<file path="config.mk">
export PLATFORM = asap7
export DESIGN_NAME = measure_display_flat
export DESIGN_NICKNAME = d
export VERILOG_FILES = /design/src/rtl/measure_pkg.sv /design/src/rtl/measure_if.sv /design/src/rtl/seg7_encode.sv /design/src/rtl/measure_display.sv /design/src/flat_wrapper.sv
export SDC_FILE = /design/constraint.sdc
export NUM_CORES = 1
export LEC_CHECK = 0
export ABC_AREA = 1
export BUFFER_PORTS_ARGS = -buffer_cell BUFx2_ASAP7_75t_R
export CAP_MARGIN = 0
export CORE_MARGIN = 2.5
export CORE_UTILIZATION = 50
export CORNER = TC
export CTS_BUF_LIST = BUFx8_ASAP7_75t_R
export DETAILED_ROUTE_END_ITERATION = 16
export HOLD_SLACK_MARGIN = 8.0
export PLACE_DENSITY = 0.84
export SYNTH_ARGS = -nofsm -noshare
export SYNTH_HDL_FRONTEND = slang
export SYNTH_SLANG_ARGS = --single-unit
export TNS_END_PERCENT = 100
</file>
<file path="constraint.sdc">
# times in ps, capacitances in fF
create_clock -name clock -period 230 [get_ports clock]
set_clock_uncertainty 5 [all_clocks]
set_input_delay 11.5 -clock clock [delete_from_list [all_inputs] [get_ports clock]]
set_output_delay 11.5 -clock clock [all_outputs]
set_load 1 [all_outputs]
</file>
<file path="src/rtl/measure_pkg.sv">
// Shared constants, FSM state type and seven-segment patterns for the
// measurement display path.
package measure_pkg;

  localparam int NUM_WIDTH = 14;
  localparam int DIGITS    = 5;

  typedef enum logic [1:0] {
    IDLE,
    SHIFT,
    SHOW,
    LOAD
  } state_t;

  // Active-low segment patterns, bit0 = a ... bit6 = g
  localparam logic [6:0] SEG_0     = 7'h40;
  localparam logic [6:0] SEG_1     = 7'h79;
  localparam logic [6:0] SEG_2     = 7'h24;
  localparam logic [6:0] SEG_3     = 7'h30;
  localparam logic [6:0] SEG_4     = 7'h19;
  localparam logic [6:0] SEG_5     = 7'h12;
  localparam logic [6:0] SEG_6     = 7'h02;
  localparam logic [6:0] SEG_7     = 7'h78;
  localparam logic [6:0] SEG_8     = 7'h00;
  localparam logic [6:0] SEG_9     = 7'h10;
  localparam logic [6:0] SEG_BLANK = 7'h7F;
  localparam logic [6:0] SEG_T     = 7'h07;
  localparam logic [6:0] SEG_U     = 7'h41;
  localparam logic [6:0] SEG_DASH  = 7'h3F;

  function automatic logic [6:0] mode_letter(input logic [5:0] mode);
    logic [6:0] seg;
    case (mode)
      6'd0:    seg = SEG_BLANK;
      6'd1:    seg = SEG_T;
      6'd2:    seg = SEG_U;
      default: seg = SEG_DASH;
    endcase
    return seg;
  endfunction

endpackage

</file>
<file path="src/rtl/measure_if.sv">
// Request/status bundle between the cursor-measure block and the display.
interface measure_if #(
  parameter int NUM_WIDTH = measure_pkg::NUM_WIDTH
);

  logic [NUM_WIDTH-1:0] num;
  logic [5:0]           measurement;
  logic                 update;
  logic                 busy;
  logic                 done;

  modport master (
    output num,
    output measurement,
    output update,
    input  busy,
    input  done
  );

  modport slave (
    input  num,
    input  measurement,
    input  update,
    output busy,
    output done
  );

endinterface

</file>
<file path="src/rtl/seg7_encode.sv">
// One BCD digit to active-low seven-segment pattern; codes above 9 show blank.
module seg7_encode
  import measure_pkg::*;
(
  input  logic [3:0] digit,
  input  logic       blank,
  output logic [6:0] seg
);

  always_comb begin
    seg = SEG_BLANK;
    if (!blank) begin
      case (digit)
        4'd0:    seg = SEG_0;
        4'd1:    seg = SEG_1;
        4'd2:    seg = SEG_2;
        4'd3:    seg = SEG_3;
        4'd4:    seg = SEG_4;
        4'd5:    seg = SEG_5;
        4'd6:    seg = SEG_6;
        4'd7:    seg = SEG_7;
        4'd8:    seg = SEG_8;
        4'd9:    seg = SEG_9;
        default: seg = SEG_BLANK;
      endcase
    end
  end

endmodule

</file>
<file path="src/rtl/measure_display.sv">
// Sequential double-dabble of the measurement value into registered
// seven-segment outputs, with a mode letter on hex5.
module measure_display #(
  parameter int NUM_WIDTH     = measure_pkg::NUM_WIDTH,
  parameter int DIGITS        = measure_pkg::DIGITS,
  parameter bit BLANK_LEADING = 1'b1
) (
  input  logic       clock,
  input  logic       resetn,
  measure_if.slave   bus,
  output logic [6:0] hex0,
  output logic [6:0] hex1,
  output logic [6:0] hex2,
  output logic [6:0] hex3,
  output logic [6:0] hex4,
  output logic [6:0] hex5
);

  import measure_pkg::*;

  localparam int BCD_W = 4 * DIGITS;
  localparam int CNT_W = $clog2(NUM_WIDTH + 1);
  localparam logic [CNT_W-1:0] LAST_SHIFT = CNT_W'(NUM_WIDTH - 1);

  state_t               state;
  state_t               state_next;
  logic [BCD_W-1:0]     bcd_q;
  logic [BCD_W-1:0]     bcd_adj;
  logic [NUM_WIDTH-1:0] bin_q;
  logic [CNT_W-1:0]     count_q;
  logic [5:0]           mode_q;
  logic                 pending_q;
  logic                 done_q;
  logic [6:0]           hex_q [6];
  logic [6:0]           seg [DIGITS];
  logic [DIGITS-1:0]    blank;

  always_ff @(posedge clock or negedge resetn) begin
    if (!resetn) state <= IDLE;
    else         state <= state_next;
  end

  always_comb begin
    state_next = state;
    case (state)
      IDLE:    if (bus.update) state_next = SHIFT;
      SHIFT:   if (count_q == LAST_SHIFT) state_next = SHOW;
      SHOW:    state_next = (pending_q || bus.update) ? LOAD : IDLE;
      LOAD:    state_next = SHIFT;
      default: state_next = IDLE;
    endcase
  end

  // Add-3 correction applied to every nibble before the shift
  always_comb begin
    bcd_adj = bcd_q;
    for (int d = 0; d < DIGITS; d++) begin
      if (bcd_q[4*d +: 4] >= 4'd5) bcd_adj[4*d +: 4] = bcd_q[4*d +: 4] + 4'd3;
    end
  end

  // A digit is blanked when it and every digit above it are zero; hex0 never
  always_comb begin
    logic seen_nonzero;
    seen_nonzero = 1'b0;
    blank        = '0;
    for (int d = DIGITS - 1; d >= 0; d--) begin
      seen_nonzero = seen_nonzero | (bcd_q[4*d +: 4] != 4'd0);
      blank[d]     = BLANK_LEADING && (d != 0) && !seen_nonzero;
    end
  end

  for (genvar g = 0; g < DIGITS; g++) begin : g_seg
    seg7_encode u_seg (
      .digit (bcd_q[4*g +: 4]),
      .blank (blank[g]),
      .seg   (seg[g])
    );
  end

  always_ff @(posedge clock or negedge resetn) begin
    if (!resetn) begin
      bcd_q     <= '0;
      bin_q     <= '0;
      count_q   <= '0;
      mode_q    <= '0;
      pending_q <= 1'b0;
      done_q    <= 1'b0;
      for (int k = 0; k < 6; k++) hex_q[k] <= SEG_BLANK;
    end else begin
      done_q <= 1'b0;
      case (state)
        IDLE: begin
          if (bus.update) begin
            bin_q   <= bus.num;
            mode_q  <= bus.measurement;
            bcd_q   <= '0;
            count_q <= '0;
          end
        end
        SHIFT: begin
          {bcd_q, bin_q} <= {bcd_adj, bin_q} << 1;
          count_q        <= count_q + 1'b1;
          if (bus.update) pending_q <= 1'b1;
        end
        SHOW: begin
          done_q <= 1'b1;
          if (bus.update) pending_q <= 1'b1;
          if (mode_q == 6'd0) begin
            for (int k = 0; k < 6; k++) hex_q[k] <= SEG_BLANK;
          end else begin
            for (int k = 0; k < DIGITS; k++) hex_q[k] <= seg[k];
            hex_q[5] <= mode_letter(mode_q);
          end
        end
        LOAD: begin
          bin_q     <= bus.num;
          mode_q    <= bus.measurement;
          bcd_q     <= '0;
          count_q   <= '0;
          pending_q <= 1'b0;
        end
        default: ;
      endcase
    end
  end

  assign bus.busy = (state != IDLE);
  assign bus.done = done_q;

  assign hex0 = hex_q[0];
  assign hex1 = hex_q[1];
  assign hex2 = hex_q[2];
  assign hex3 = hex_q[3];
  assign hex4 = hex_q[4];
  assign hex5 = hex_q[5];

endmodule
</file>
<file path="src/flat_wrapper.sv">
// flat-port wrapper written by rule: the top's interface ports become plain ports
module measure_display_flat import measure_pkg::*;
#(
  parameter int NUM_WIDTH     = measure_pkg::NUM_WIDTH,
  parameter int DIGITS        = measure_pkg::DIGITS,
  parameter bit BLANK_LEADING = 1'b1
)
  (clock, resetn, hex0, hex1, hex2, hex3, hex4, hex5, bus_num, bus_measurement, bus_update, bus_busy, bus_done);
  measure_if #(.NUM_WIDTH(NUM_WIDTH)) bus_i ();
  input  logic clock;
  input  logic resetn;
  output logic [6:0] hex0;
  output logic [6:0] hex1;
  output logic [6:0] hex2;
  output logic [6:0] hex3;
  output logic [6:0] hex4;
  output logic [6:0] hex5;
  input wire logic [$bits(bus_i.num)-1:0] bus_num;
  input wire logic [$bits(bus_i.measurement)-1:0] bus_measurement;
  input wire logic [$bits(bus_i.update)-1:0] bus_update;
  output wire logic [$bits(bus_i.busy)-1:0] bus_busy;
  output wire logic [$bits(bus_i.done)-1:0] bus_done;
  assign bus_i.num = bus_num;
  assign bus_i.measurement = bus_measurement;
  assign bus_i.update = bus_update;
  assign bus_busy = bus_i.busy;
  assign bus_done = bus_i.done;
  measure_display #(.NUM_WIDTH(NUM_WIDTH), .DIGITS(DIGITS), .BLANK_LEADING(BLANK_LEADING)) u_core (.clock(clock), .resetn(resetn), .bus(bus_i), .hex0(hex0), .hex1(hex1), .hex2(hex2), .hex3(hex3), .hex4(hex4), .hex5(hex5));
endmodule
</file>
==> impl_results.md, run 1 <==
- Dpl cells: slightly below 800
- DR iter-0 viols: ~170
- Setup_tns: -198 ps
- Post-synthesis sequential area ratio: 0.460
- Crit end category: flop
- Pleak: approximately 73 nW
- Share of layout cells above drive strength 1: 0.385
- Setup-failing EPs final: 47
- Fmax: about 4.2 GHz
- Drt pass-1 iters: 4
- Placed instance area: just under 90 µm²
- Status: finished, violations left
- Die W: roughly 17 µm
- Path type of the worst min-delay path: in2reg
- Largest delay share family, worst path: flip-flops
- GRT Residual Overflow: 0
- Fin nets: about 810
- Arrival @ worst endpoint: between 200 and 300 ps
- Most Frequent Cell on Critical Path: NOR2x2
- Req. time, crit path: 261 ps
- Yosys Warn Count: 1
- Number of fill cells: 640
- PnR worst setup slack: -8.53 ps
- CTS buffer count: 9
- RSZ-0062 raised after global routing: true
- Clock Sink Count: 86
- Via density: between 6 and 7
- Power Density: between 30000 and 40000 mW/mm²
- Worst-Margin Slew: 112 ps
- Die footprint: about 290 µm²
- Clk buf depth: 2
- DRC Markers: 0
- I/O pin total: between 60 and 70
- Startpoint Class: flop
- Area share of fa/ha/maj cells after synthesis: 0
- All-layer global routing usage: 0.0663
- Routed length per instance: ~1.9 µm
- RePlAce Congestion: around 0.56
- Fin crit period: between 200 and 250 ps
- Number of global-route vias before repair: between 5000 and 6000
- Post-synthesis simple-gate area fraction: 0.173
- Site Rows: between 40 and 50
- Synth Register Bits: 86
- Die H: 16.9 µm
- Cell breakdown of the critical path: BUFx6f -> NAND2x2 -> NOR2x2 -> NOR2x2 -> BUFx3 -> AO32x1
- Drt total wl: about 1.7 mm
- Post-synthesis cell area: around 70 µm²
- Largest stage delay on the critical path: around 73 ps
- Core Region: roughly 140 µm²
- Antenna Cells: 0
- Post-synthesis compound-gate area fraction: 0.263
- IO Port Bufs: 65
- XOR/XNOR Fraction of Synth Area: 0.0158
- Combinational family with the most area after synthesis: compound AO/OA/AOI/OAI gates
- Worst-path clk slew: around 16 ps
- Area growth from synthesis to final layout: 35.5%
- Global-route wire length before repair: between 2 and 2.5 mm
- Initial Util: 0.516
- Largest net degree at the start of global routing: 45
- Failing checks: negative setup slack
- Max Cap Viol: 0
- VDD IR max: just over 10 mV
- Final core utilization: 0.699
- Clock root buffer: BUFx8
- CTS H-tree lvls: 3
- Final Slew Violations: 0
- WS Path Type: reg2reg
- DP HPWL: between 1 and 1.5 mm
- Antenna viol nets, final: 0
- Skew-Pair Late Insertion Delay: ~54 ps
- Slowest-stage cell, CP: DFFASRHQNx1
- CTS tree: built
- Final cell count without fillers: 880
- Design area: about 96 µm²
- Hold Violations, Final: 0
- Worst path buffer plus inverter count: 2
- Worst slew margin: 0.649
- Post-Synthesis Cells: 511
- Final Cycle Share: 1.04
- Routed via count: 5722
- Avg Synthesized Cell Area: around 0.14 µm²
- Max FO, Critical Path: 6
- Cell variety after synth: 32
[worst paths after layout]
check	start	end	slack (ps)	cells past startpoint
worst max-delay path	u_core.state[0]	u_core.bcd_q[0]	-9	6
worst min-delay path	bus_num[5]	u_core.bin_q[5]	21	6
worst min register to register	u_core.hex2[6]	u_core.hex2[6]	53	1
min in group asynchronous	resetn	u_core.hex4[1]	22	5
max in group asynchronous	resetn	u_core.hex1[0]	121	5
worst max register to register	u_core.state[0]	u_core.bcd_q[0]	-9	6
[cell usage after synthesis (all sizes together)]
library cell  count  area [µm²]
NAND2            38        3.38
AND3              8       0.700
OAI22             3       0.437
XNOR2             3       0.481
AOI22            14        2.04
BUF              27        2.39
NOR2             53        4.81
OA21             29        2.96
AO22              8        1.06
NOR3              2       0.321
OAI21            23        2.68
TIEHI             1      0.0437
XOR2              4       0.642
DFFASRHQN        86        32.6
NAND3             2       0.321
INV              86        3.83
AOI211            1       0.175
AND2             12        1.05
AO32             13        1.52
OR3              19        1.66
AO21             59        5.22
AOI21            12        1.40
OA22              6       0.875
OA211             2       0.233
[layout by cell type, fill, tap and decap left out, types with 10 or more instances in the layout]
cell,count
OR3x1,19
NOR2x1,47
TIEHIx1,87
OA21x2,29
AOI21x1,12
BUFx8,12
AOI22x1,14
NAND2x1,37
DFFASRHQNx1,86
INVx2,10
AO32x1,13
OAI21x1,23
INVx1,78
BUFx6f,18
BUFx3,65
AND2x2,11
AO21x1,54
BUFx2,115
[sequential cells by signal, summed over array words and instances, names as in the netlist]
register / flops
u_core.hex1: 7
u_core.mode_q: 6
u_core.bcd_q: 20
u_core.bin_q: 14
u_core.hex0: 7
u_core.state: 2
u_core.hex2: 7
u_core.hex3: 7
u_core.count_q: 4
u_core.hex5: 3
u_core.hex4: 7
u_core.pending_q: 1
u_core.bus.done: 1
[metal layers]
layer | routed length, µm | vias up | GRT usage
M1 | - | 2154 | -
M2 | 540 | 3110 | 0.136
M3 | 870 | 406 | 0.144
M4 | 197 | 52 | 0.0208
M5 | 45 | 0 | 0.0197
M6 | 0 | 0 | 0
M7 | 0 | - | 0
[tightest hold or removal path, cell delays in order]
cell and delay (ps):
BUFx2 15, BUFx2 17, BUFx2 18, NOR2x1 9, AO21x1 15, OAI21x1 9
[through the flow]
stage          setup slack [ps]  hold slack [ps]  power, mW
2_1_floorplan             -9.57            -20.2       2.12
3_3_place_gp              -6.47             16.3       2.55
3_5_place_dp              -10.9             16.4       2.58
4_1_cts                   -4.54             8.25       2.95
5_1_grt                   -13.2             19.4       3.12
6_report                  -8.53             21.3       3.01
[area by class of cell]
type	instances	area, µm²	share of cell area
Sequential cell	86	32.6	0.340
Multi-Input combinational cell	312	32.4	0.338
Timing Repair Buffer	207	18.4	0.192
Inverter	86	3.98	0.0415
Tie cell	87	3.81	0.0396
Tap cell	86	2.51	0.0261
Clock buffer	12	2.10	0.0219
Clock inverter	4	0.175	0.00182
[kinds of logic (layout without fill, tap and decap cells)]
kind of cell,Yosys count,count (layout)
xor+xnor,7,7
other cells,1,87
simple gates,134,134
flops,86,86
buf+inv,113,309
compound gates,170,171
[power breakdown]
part	internal, mW	leakage (nW)	switching [mW]
Clock	0.179	2.97	0.146
Combinational	0.903	55.5	0.906
Sequential	0.741	14.9	0.139
[what timing repair did]
| item | 4_1_cts | 5_1_grt |
|---|---|---|
| setup buffers | 6 | 4 |
| hold buffers | 50 | 2 |
| gates cloned | 1 | 5 |
| endpoints found under the setup margin | 48 | 77 |
| endpoints found under the hold margin | 56 | 2 |
| pin swaps | 2 | 17 |
| gates resized for setup | 5 | 35 |
No activity file was read; power rests on OpenSTA's default activity.
==> run 2: changes to the inputs <==
- CORE_ASPECT_RATIO: unset -> 0.7
==> run 2 against run 1 <==
The flow still finishes with violations (negative setup slack); setup slack got worse by 3.2 ps; cell area is 1.9% lower; maximum frequency shrank 1.3%; worst hold slack got worse by 12 ps; sequential share of layout area increased by 0.64 points; combinational power is essentially flat; clock power is 8.3% lower; register-to-register slack worse by 3 ps; non-clock buffer count fell by 6; critical path depth stayed put; via count fell by 1.3%; largest cell class unchanged.
==> impl_results.md, run 2 (same netlist as run 1, synthesis figures left out) <==
- Die H: 15.0 µm
- Hold path start: bus_measurement[3]
- Max reg flops: 20
- CTS H-tree lvls: 3
- Global-route wire length before repair: 2.61 mm
- Share of layout cells above drive strength 1: 0.374
- Top sig layer: M6
- Initial Util: 0.515
- Fin nets: roughly 810
- Setup-failing EPs final: between 50 and 60
- DP HPWL: about 1.2 mm
- Clk buf depth: 2
- M4 wire length: between 200 and 250 µm
- Max Cap Viol: 0
- Routed via count: about 5600
- Hold Violations, Final: 0
- Seq. cell area: ~33 µm²
- Crit end category: flop
- DRC Markers: 0
- I/O pin total: 67
- Final Cycle Share: 1.05
- Wl on M2: 581 µm
- Drt pass-1 iters: 4
- Final Slew Violations: 0
- IO Port Bufs: between 60 and 70
- Worst-Margin Slew: between 100 and 150 ps
- Die W: 19.2 µm
- Power Density: 31400 mW/mm²
- Largest net degree at the start of global routing: 49
- Site Rows: 36
- Routed length per instance: approximately 1.9 µm
- Reg2reg start: u_core.state[0]
- Pleak: around 70 nW
- Setup_tns: -286 ps
- Worst Setup Slack post-DPL: -12.0 ps
- Status: finished, violations left
- PnR worst setup slack: -11.8 ps
- Antenna Cells: 0
- WS Path Type: reg2reg
- M3 WL: 805 µm
- Startpoint Class: flop
- Fin crit period: roughly 240 ps
- Area growth from synthesis to final layout: 33.0%
- CTS tree: built
- GRT Residual Overflow: 0
- Failing checks: negative setup slack
- Path type of the worst min-delay path: in2reg
- Req. time, crit path: 261 ps
- Worst-path clk slew: between 15 and 20 ps
- Drt total wl: between 1.5 and 2 mm
- Clock root buffer: BUFx8
- Power Total: around 3.0 mW
- CP startpoint: u_core.state[0]
- Design area: between 90 and 100 µm²
- RePlAce Congestion: around 0.57
- Via density: between 6 and 7
- Final Hold Slack: approximately 9.4 ps
- Multi-input gate area: between 30 and 40 µm²
- Core Region: approximately 140 µm²
- Commonest non-fill, non-tap cell in the layout: BUFx2
- Placed instance area: 85.9 µm²
- Clock Sink Count: 86
- Die footprint: 288 µm²
- VDD IR max: ~11 mV
- RSZ-0062 raised after global routing: true
- Number of global-route vias before repair: around 5300
- Antenna viol nets, final: 0
- Arrival @ worst endpoint: 273 ps
- Number of fill cells: about 690
- Max FO, Critical Path: 16
- Most frequent cells in the layout: BUFx2, TIEHIx1, DFFASRHQNx1
- Biggest register: u_core.bcd_q
- Skew-Pair Late Insertion Delay: approximately 55 ps
- Fmax: just over 4 GHz
- Largest registers: u_core.bcd_q (20), u_core.bin_q (14)
- CTS buffer count: 9
- Worst slew margin: 0.677
- All-layer global routing usage: 0.0685
- DR iter-0 viols: 145
## run 2: worst max-delay path: stages (launching register included)
cell	delay, ps
DFFASRHQNx1	72
BUFx6f	30
NAND2x2	15
NOR2x2	18
NOR2x2	23
BUFx6f	27
AO32x1	28
## run 2: repair_timing
action,CTS,global route
hold endpoints to repair,61,1
pin swaps,8,24
gates cloned,1,1
setup buffers,10,6
gates resized for setup,5,20
hold buffers,51,1
endpoints found under the setup margin,58,73
## run 2: report_power, final
| group | switching (mW) | leakage, nW | internal, mW |
|---|---|---|---|
| sequential | 0.145 | 14.9 | 0.740 |
| combinational | 0.892 | 52.9 | 0.885 |
| clock | 0.157 | 2.51 | 0.141 |
| total | 1.19 | 70.3 | 1.77 |
## run 2: path summary, 6_finish.rpt
kind	cells past startpoint	slack, ps	end
max	6	-12	u_core.bcd_q[12]
min	4	9	u_core.mode_q[3]
max reg2reg	6	-12	u_core.bcd_q[12]
min reg2reg	1	52	u_core.hex0[0]
max in group asynchronous	6	118	u_core.hex1[4]
min in group asynchronous	6	24	u_core.bus.done
## run 2: layout make-up
| cell class | count | share of cell area |
|---|---|---|
| Sequential cell | 86 | 0.346 |
| Multi-Input combinational cell | 312 | 0.343 |
| Timing Repair Buffer | 201 | 0.186 |
| Inverter | 86 | 0.0424 |
| Tie cell | 87 | 0.0404 |
| Tap cell | 72 | 0.0223 |
| Clock buffer | 9 | 0.0167 |
| Clock inverter | 5 | 0.00371 |
## run 2: through the flow
stage | utilization | instances
floorplan | - | 597
global placement | 0.624 | 774
detailed placement | 0.624 | 774
CTS | 0.675 | 850
global route | 0.685 | 858
finish | 0.685 | 858
## run 2: layer usage
metal	vias up	GRT usage
M4	37	0.0323
M2	3078	0.152
M1	2140	-
M6	0	0
M3	392	0.139
M7	-	0
M5	2	0.00957
==> run 3: changes to the inputs <==
- PLACE_DENSITY: 0.84 -> 0.75
==> run 3 against run 2 <==
The run still ends with negative setup slack unresolved; cell count increased by 0.47%; critical path type unchanged; non-clock buffer count is 3 higher; utilization increased by 0.053 points; highest routed layer is now M5; setup slack got worse by 1.1 ps; cell area about the same; register-to-register slack is essentially flat; routed wire length about the same; global-route usage is 0.057 points higher; largest cell class unchanged; total power about the same; clock power rose by 3%; sequential power barely moved; maximum frequency shrank 0.46%.
==> impl_results.md, run 3 (same netlist as run 1, synthesis figures left out) <==
- Hold path start: bus_update
- Setup_tns: -200 ps
- Clock root buffer: BUFx8
- Core Region: roughly 140 µm²
- WS Path Type: reg2reg
- CTS buffer count: 9
- Antenna Cells: 0
- Largest registers: u_core.bcd_q (20), u_core.bin_q (14)
- R2r setup slk: -13 ps
- Seq. cell area: 32.6 µm²
- Power Total: 2.96 mW
- RePlAce Congestion: roughly 0.57
- Routed via count: ~5600
- Pleak: 69.9 nW
- Share of layout cells above drive strength 1: 0.381
- Biggest register: u_core.bcd_q
- Clk buf depth: 2
- Largest net degree at the start of global routing: 48
- CTS tree: built
- Die H: 15.0 µm
- Fin crit period: between 200 and 250 ps
- Dpl cells: 782
- RSZ-0062 raised after global routing: true
- DRC Markers: 0
- Drt pass-1 iters: 3
- Antenna viol nets, final: 0
- PnR worst setup slack: -12.9 ps
- Area growth from synthesis to final layout: 33.1%
- Failing checks: negative setup slack
- Req. time, crit path: 263 ps
- Crit end category: flop
- IO Port Bufs: 65
- CTS H-tree lvls: 3
- I/O pin total: 67
- Arrival @ worst endpoint: approximately 280 ps
- GRT Residual Overflow: 0
- Die footprint: 288 µm²
- Setup-failing EPs final: 39
- Most frequent cells in the layout: BUFx2, TIEHIx1, DFFASRHQNx1
- Final Hold Slack: roughly 19 ps
- Startpoint Class: flop
- Worst slew margin: 0.657
- Multi-input gate area: approximately 32 µm²
- Path type of the worst min-delay path: in2reg
- Global-route wire length before repair: about 2.6 mm
- Number of global-route vias before repair: 5096
- Fmax: approximately 4 GHz
- Worst-path clk slew: about 17 ps
- DR iter-0 viols: 121
- Worst Setup Slack post-DPL: -12.2 ps
- Max reg flops: 20
- Worst-Margin Slew: about 110 ps
- Final Slew Violations: 0
- Site Rows: 36
- DP HPWL: 1.19 mm
- Hold Crit Endpoint: u_core.state[1]
- Final cell count without fillers: 862
- Reg2reg start: u_core.state[0]
- Routed length per instance: between 1.5 and 2 µm
- Final Cycle Share: 1.06
- Max FO, Critical Path: 7
- Max Cap Viol: 0
- Skew-Pair Late Insertion Delay: between 50 and 60 ps
- Fin nets: about 810
- Worst reg2reg path depth: 7
- Number of fill cells: between 700 and 800
- Initial Util: 0.515
- Power Density: 31400 mW/mm²
- FF-to-FF End: u_core.count_q[1]
- Hold path cells: 5
- Via density: roughly 6.5
- Hold Violations, Final: 0
- Drt total wl: between 1.5 and 2 mm
- Commonest non-fill, non-tap cell in the layout: BUFx2
- VDD IR max: 9.16 mV
- Die W: slightly below 20 µm
- All-layer global routing usage: 0.0691
- Clock Sink Count: 86
- Status: finished, violations left
-- run 3: cell types whose count changed in the layout (fill, tap and decap cells not counted), sizes merged --
cell  change
BUF       +4
-- run 3: layer usage --
| metal | global-route usage | vias up | wire [µm] |
|---|---|---|---|
| M5 | 0.0171 | 0 | 42 |
| M4 | 0.0288 | 37 | 201 |
| M1 | - | 2147 | - |
| M6 | 0 | 0 | 0 |
| M7 | 0 | - | 0 |
| M2 | 0.158 | 3057 | 606 |
| M3 | 0.134 | 343 | 795 |
-- run 3: cell type report --
| type | instances | share of cell area |
|---|---|---|
| clock buffer | 10 | 0.0186 |
| clock inverter | 5 | 0.00340 |
| inverter | 86 | 0.0422 |
| multi-input combinational | 312 | 0.342 |
| sequential | 86 | 0.346 |
| tap | 72 | 0.0223 |
| tie | 87 | 0.0404 |
| timing repair buffer | 204 | 0.185 |
-- run 3: power by group --
| part | switching, mW | internal (mW) | total, mW |
|---|---|---|---|
| registers | 0.146 | 0.740 | 0.886 |
| clock network | 0.153 | 0.154 | 0.308 |
| logic | 0.888 | 0.876 | 1.76 |
-- run 3: worst max path at each step --
| stage | from | end | slack [ps] | depth (start not counted) |
|---|---|---|---|---|
| after global routing | u_core.state[0] | u_core.count_q[1] | -19 | 7 |
| after floorplan | u_core.state[1] | u_core.bin_q[10] | -10 | 6 |
| after global placement | u_core.state[0] | u_core.mode_q[1] | -8 | 6 |
| final | u_core.state[0] | u_core.count_q[1] | -13 | 7 |
| after detailed placement | u_core.state[0] | u_core.count_q[1] | -12 | 7 |
| after CTS | u_core.state[0] | u_core.count_q[1] | -11 | 7 |
-- run 3: per-stage QoR --
step                       util  area (µm²)
final                     0.686        94.3
after global routing      0.686        94.3
after CTS                 0.681        93.6
after detailed placement  0.629        86.5
after global placement    0.629        86.5
after floorplan               -        75.1
-- run 3: what timing repair did --
item | in CTS | in global routing
pin swaps | 6 | 10
gates resized for setup | 8 | 12
gates cloned | 2 | 0
endpoints found under the hold margin | 70 | 0
setup buffers | 8 | 4
endpoints found under the setup margin | 62 | 78
hold buffers | 52 | 0
-- run 3: critical path: stages, from the launching register on --
cell and delay [ps]:
DFFASRHQNx1 72, BUFx6f 29, NAND2x2 14, NOR2x2 18, NOR2x2 22, BUFx6f 23, AO21x1 18, AO22x1 23
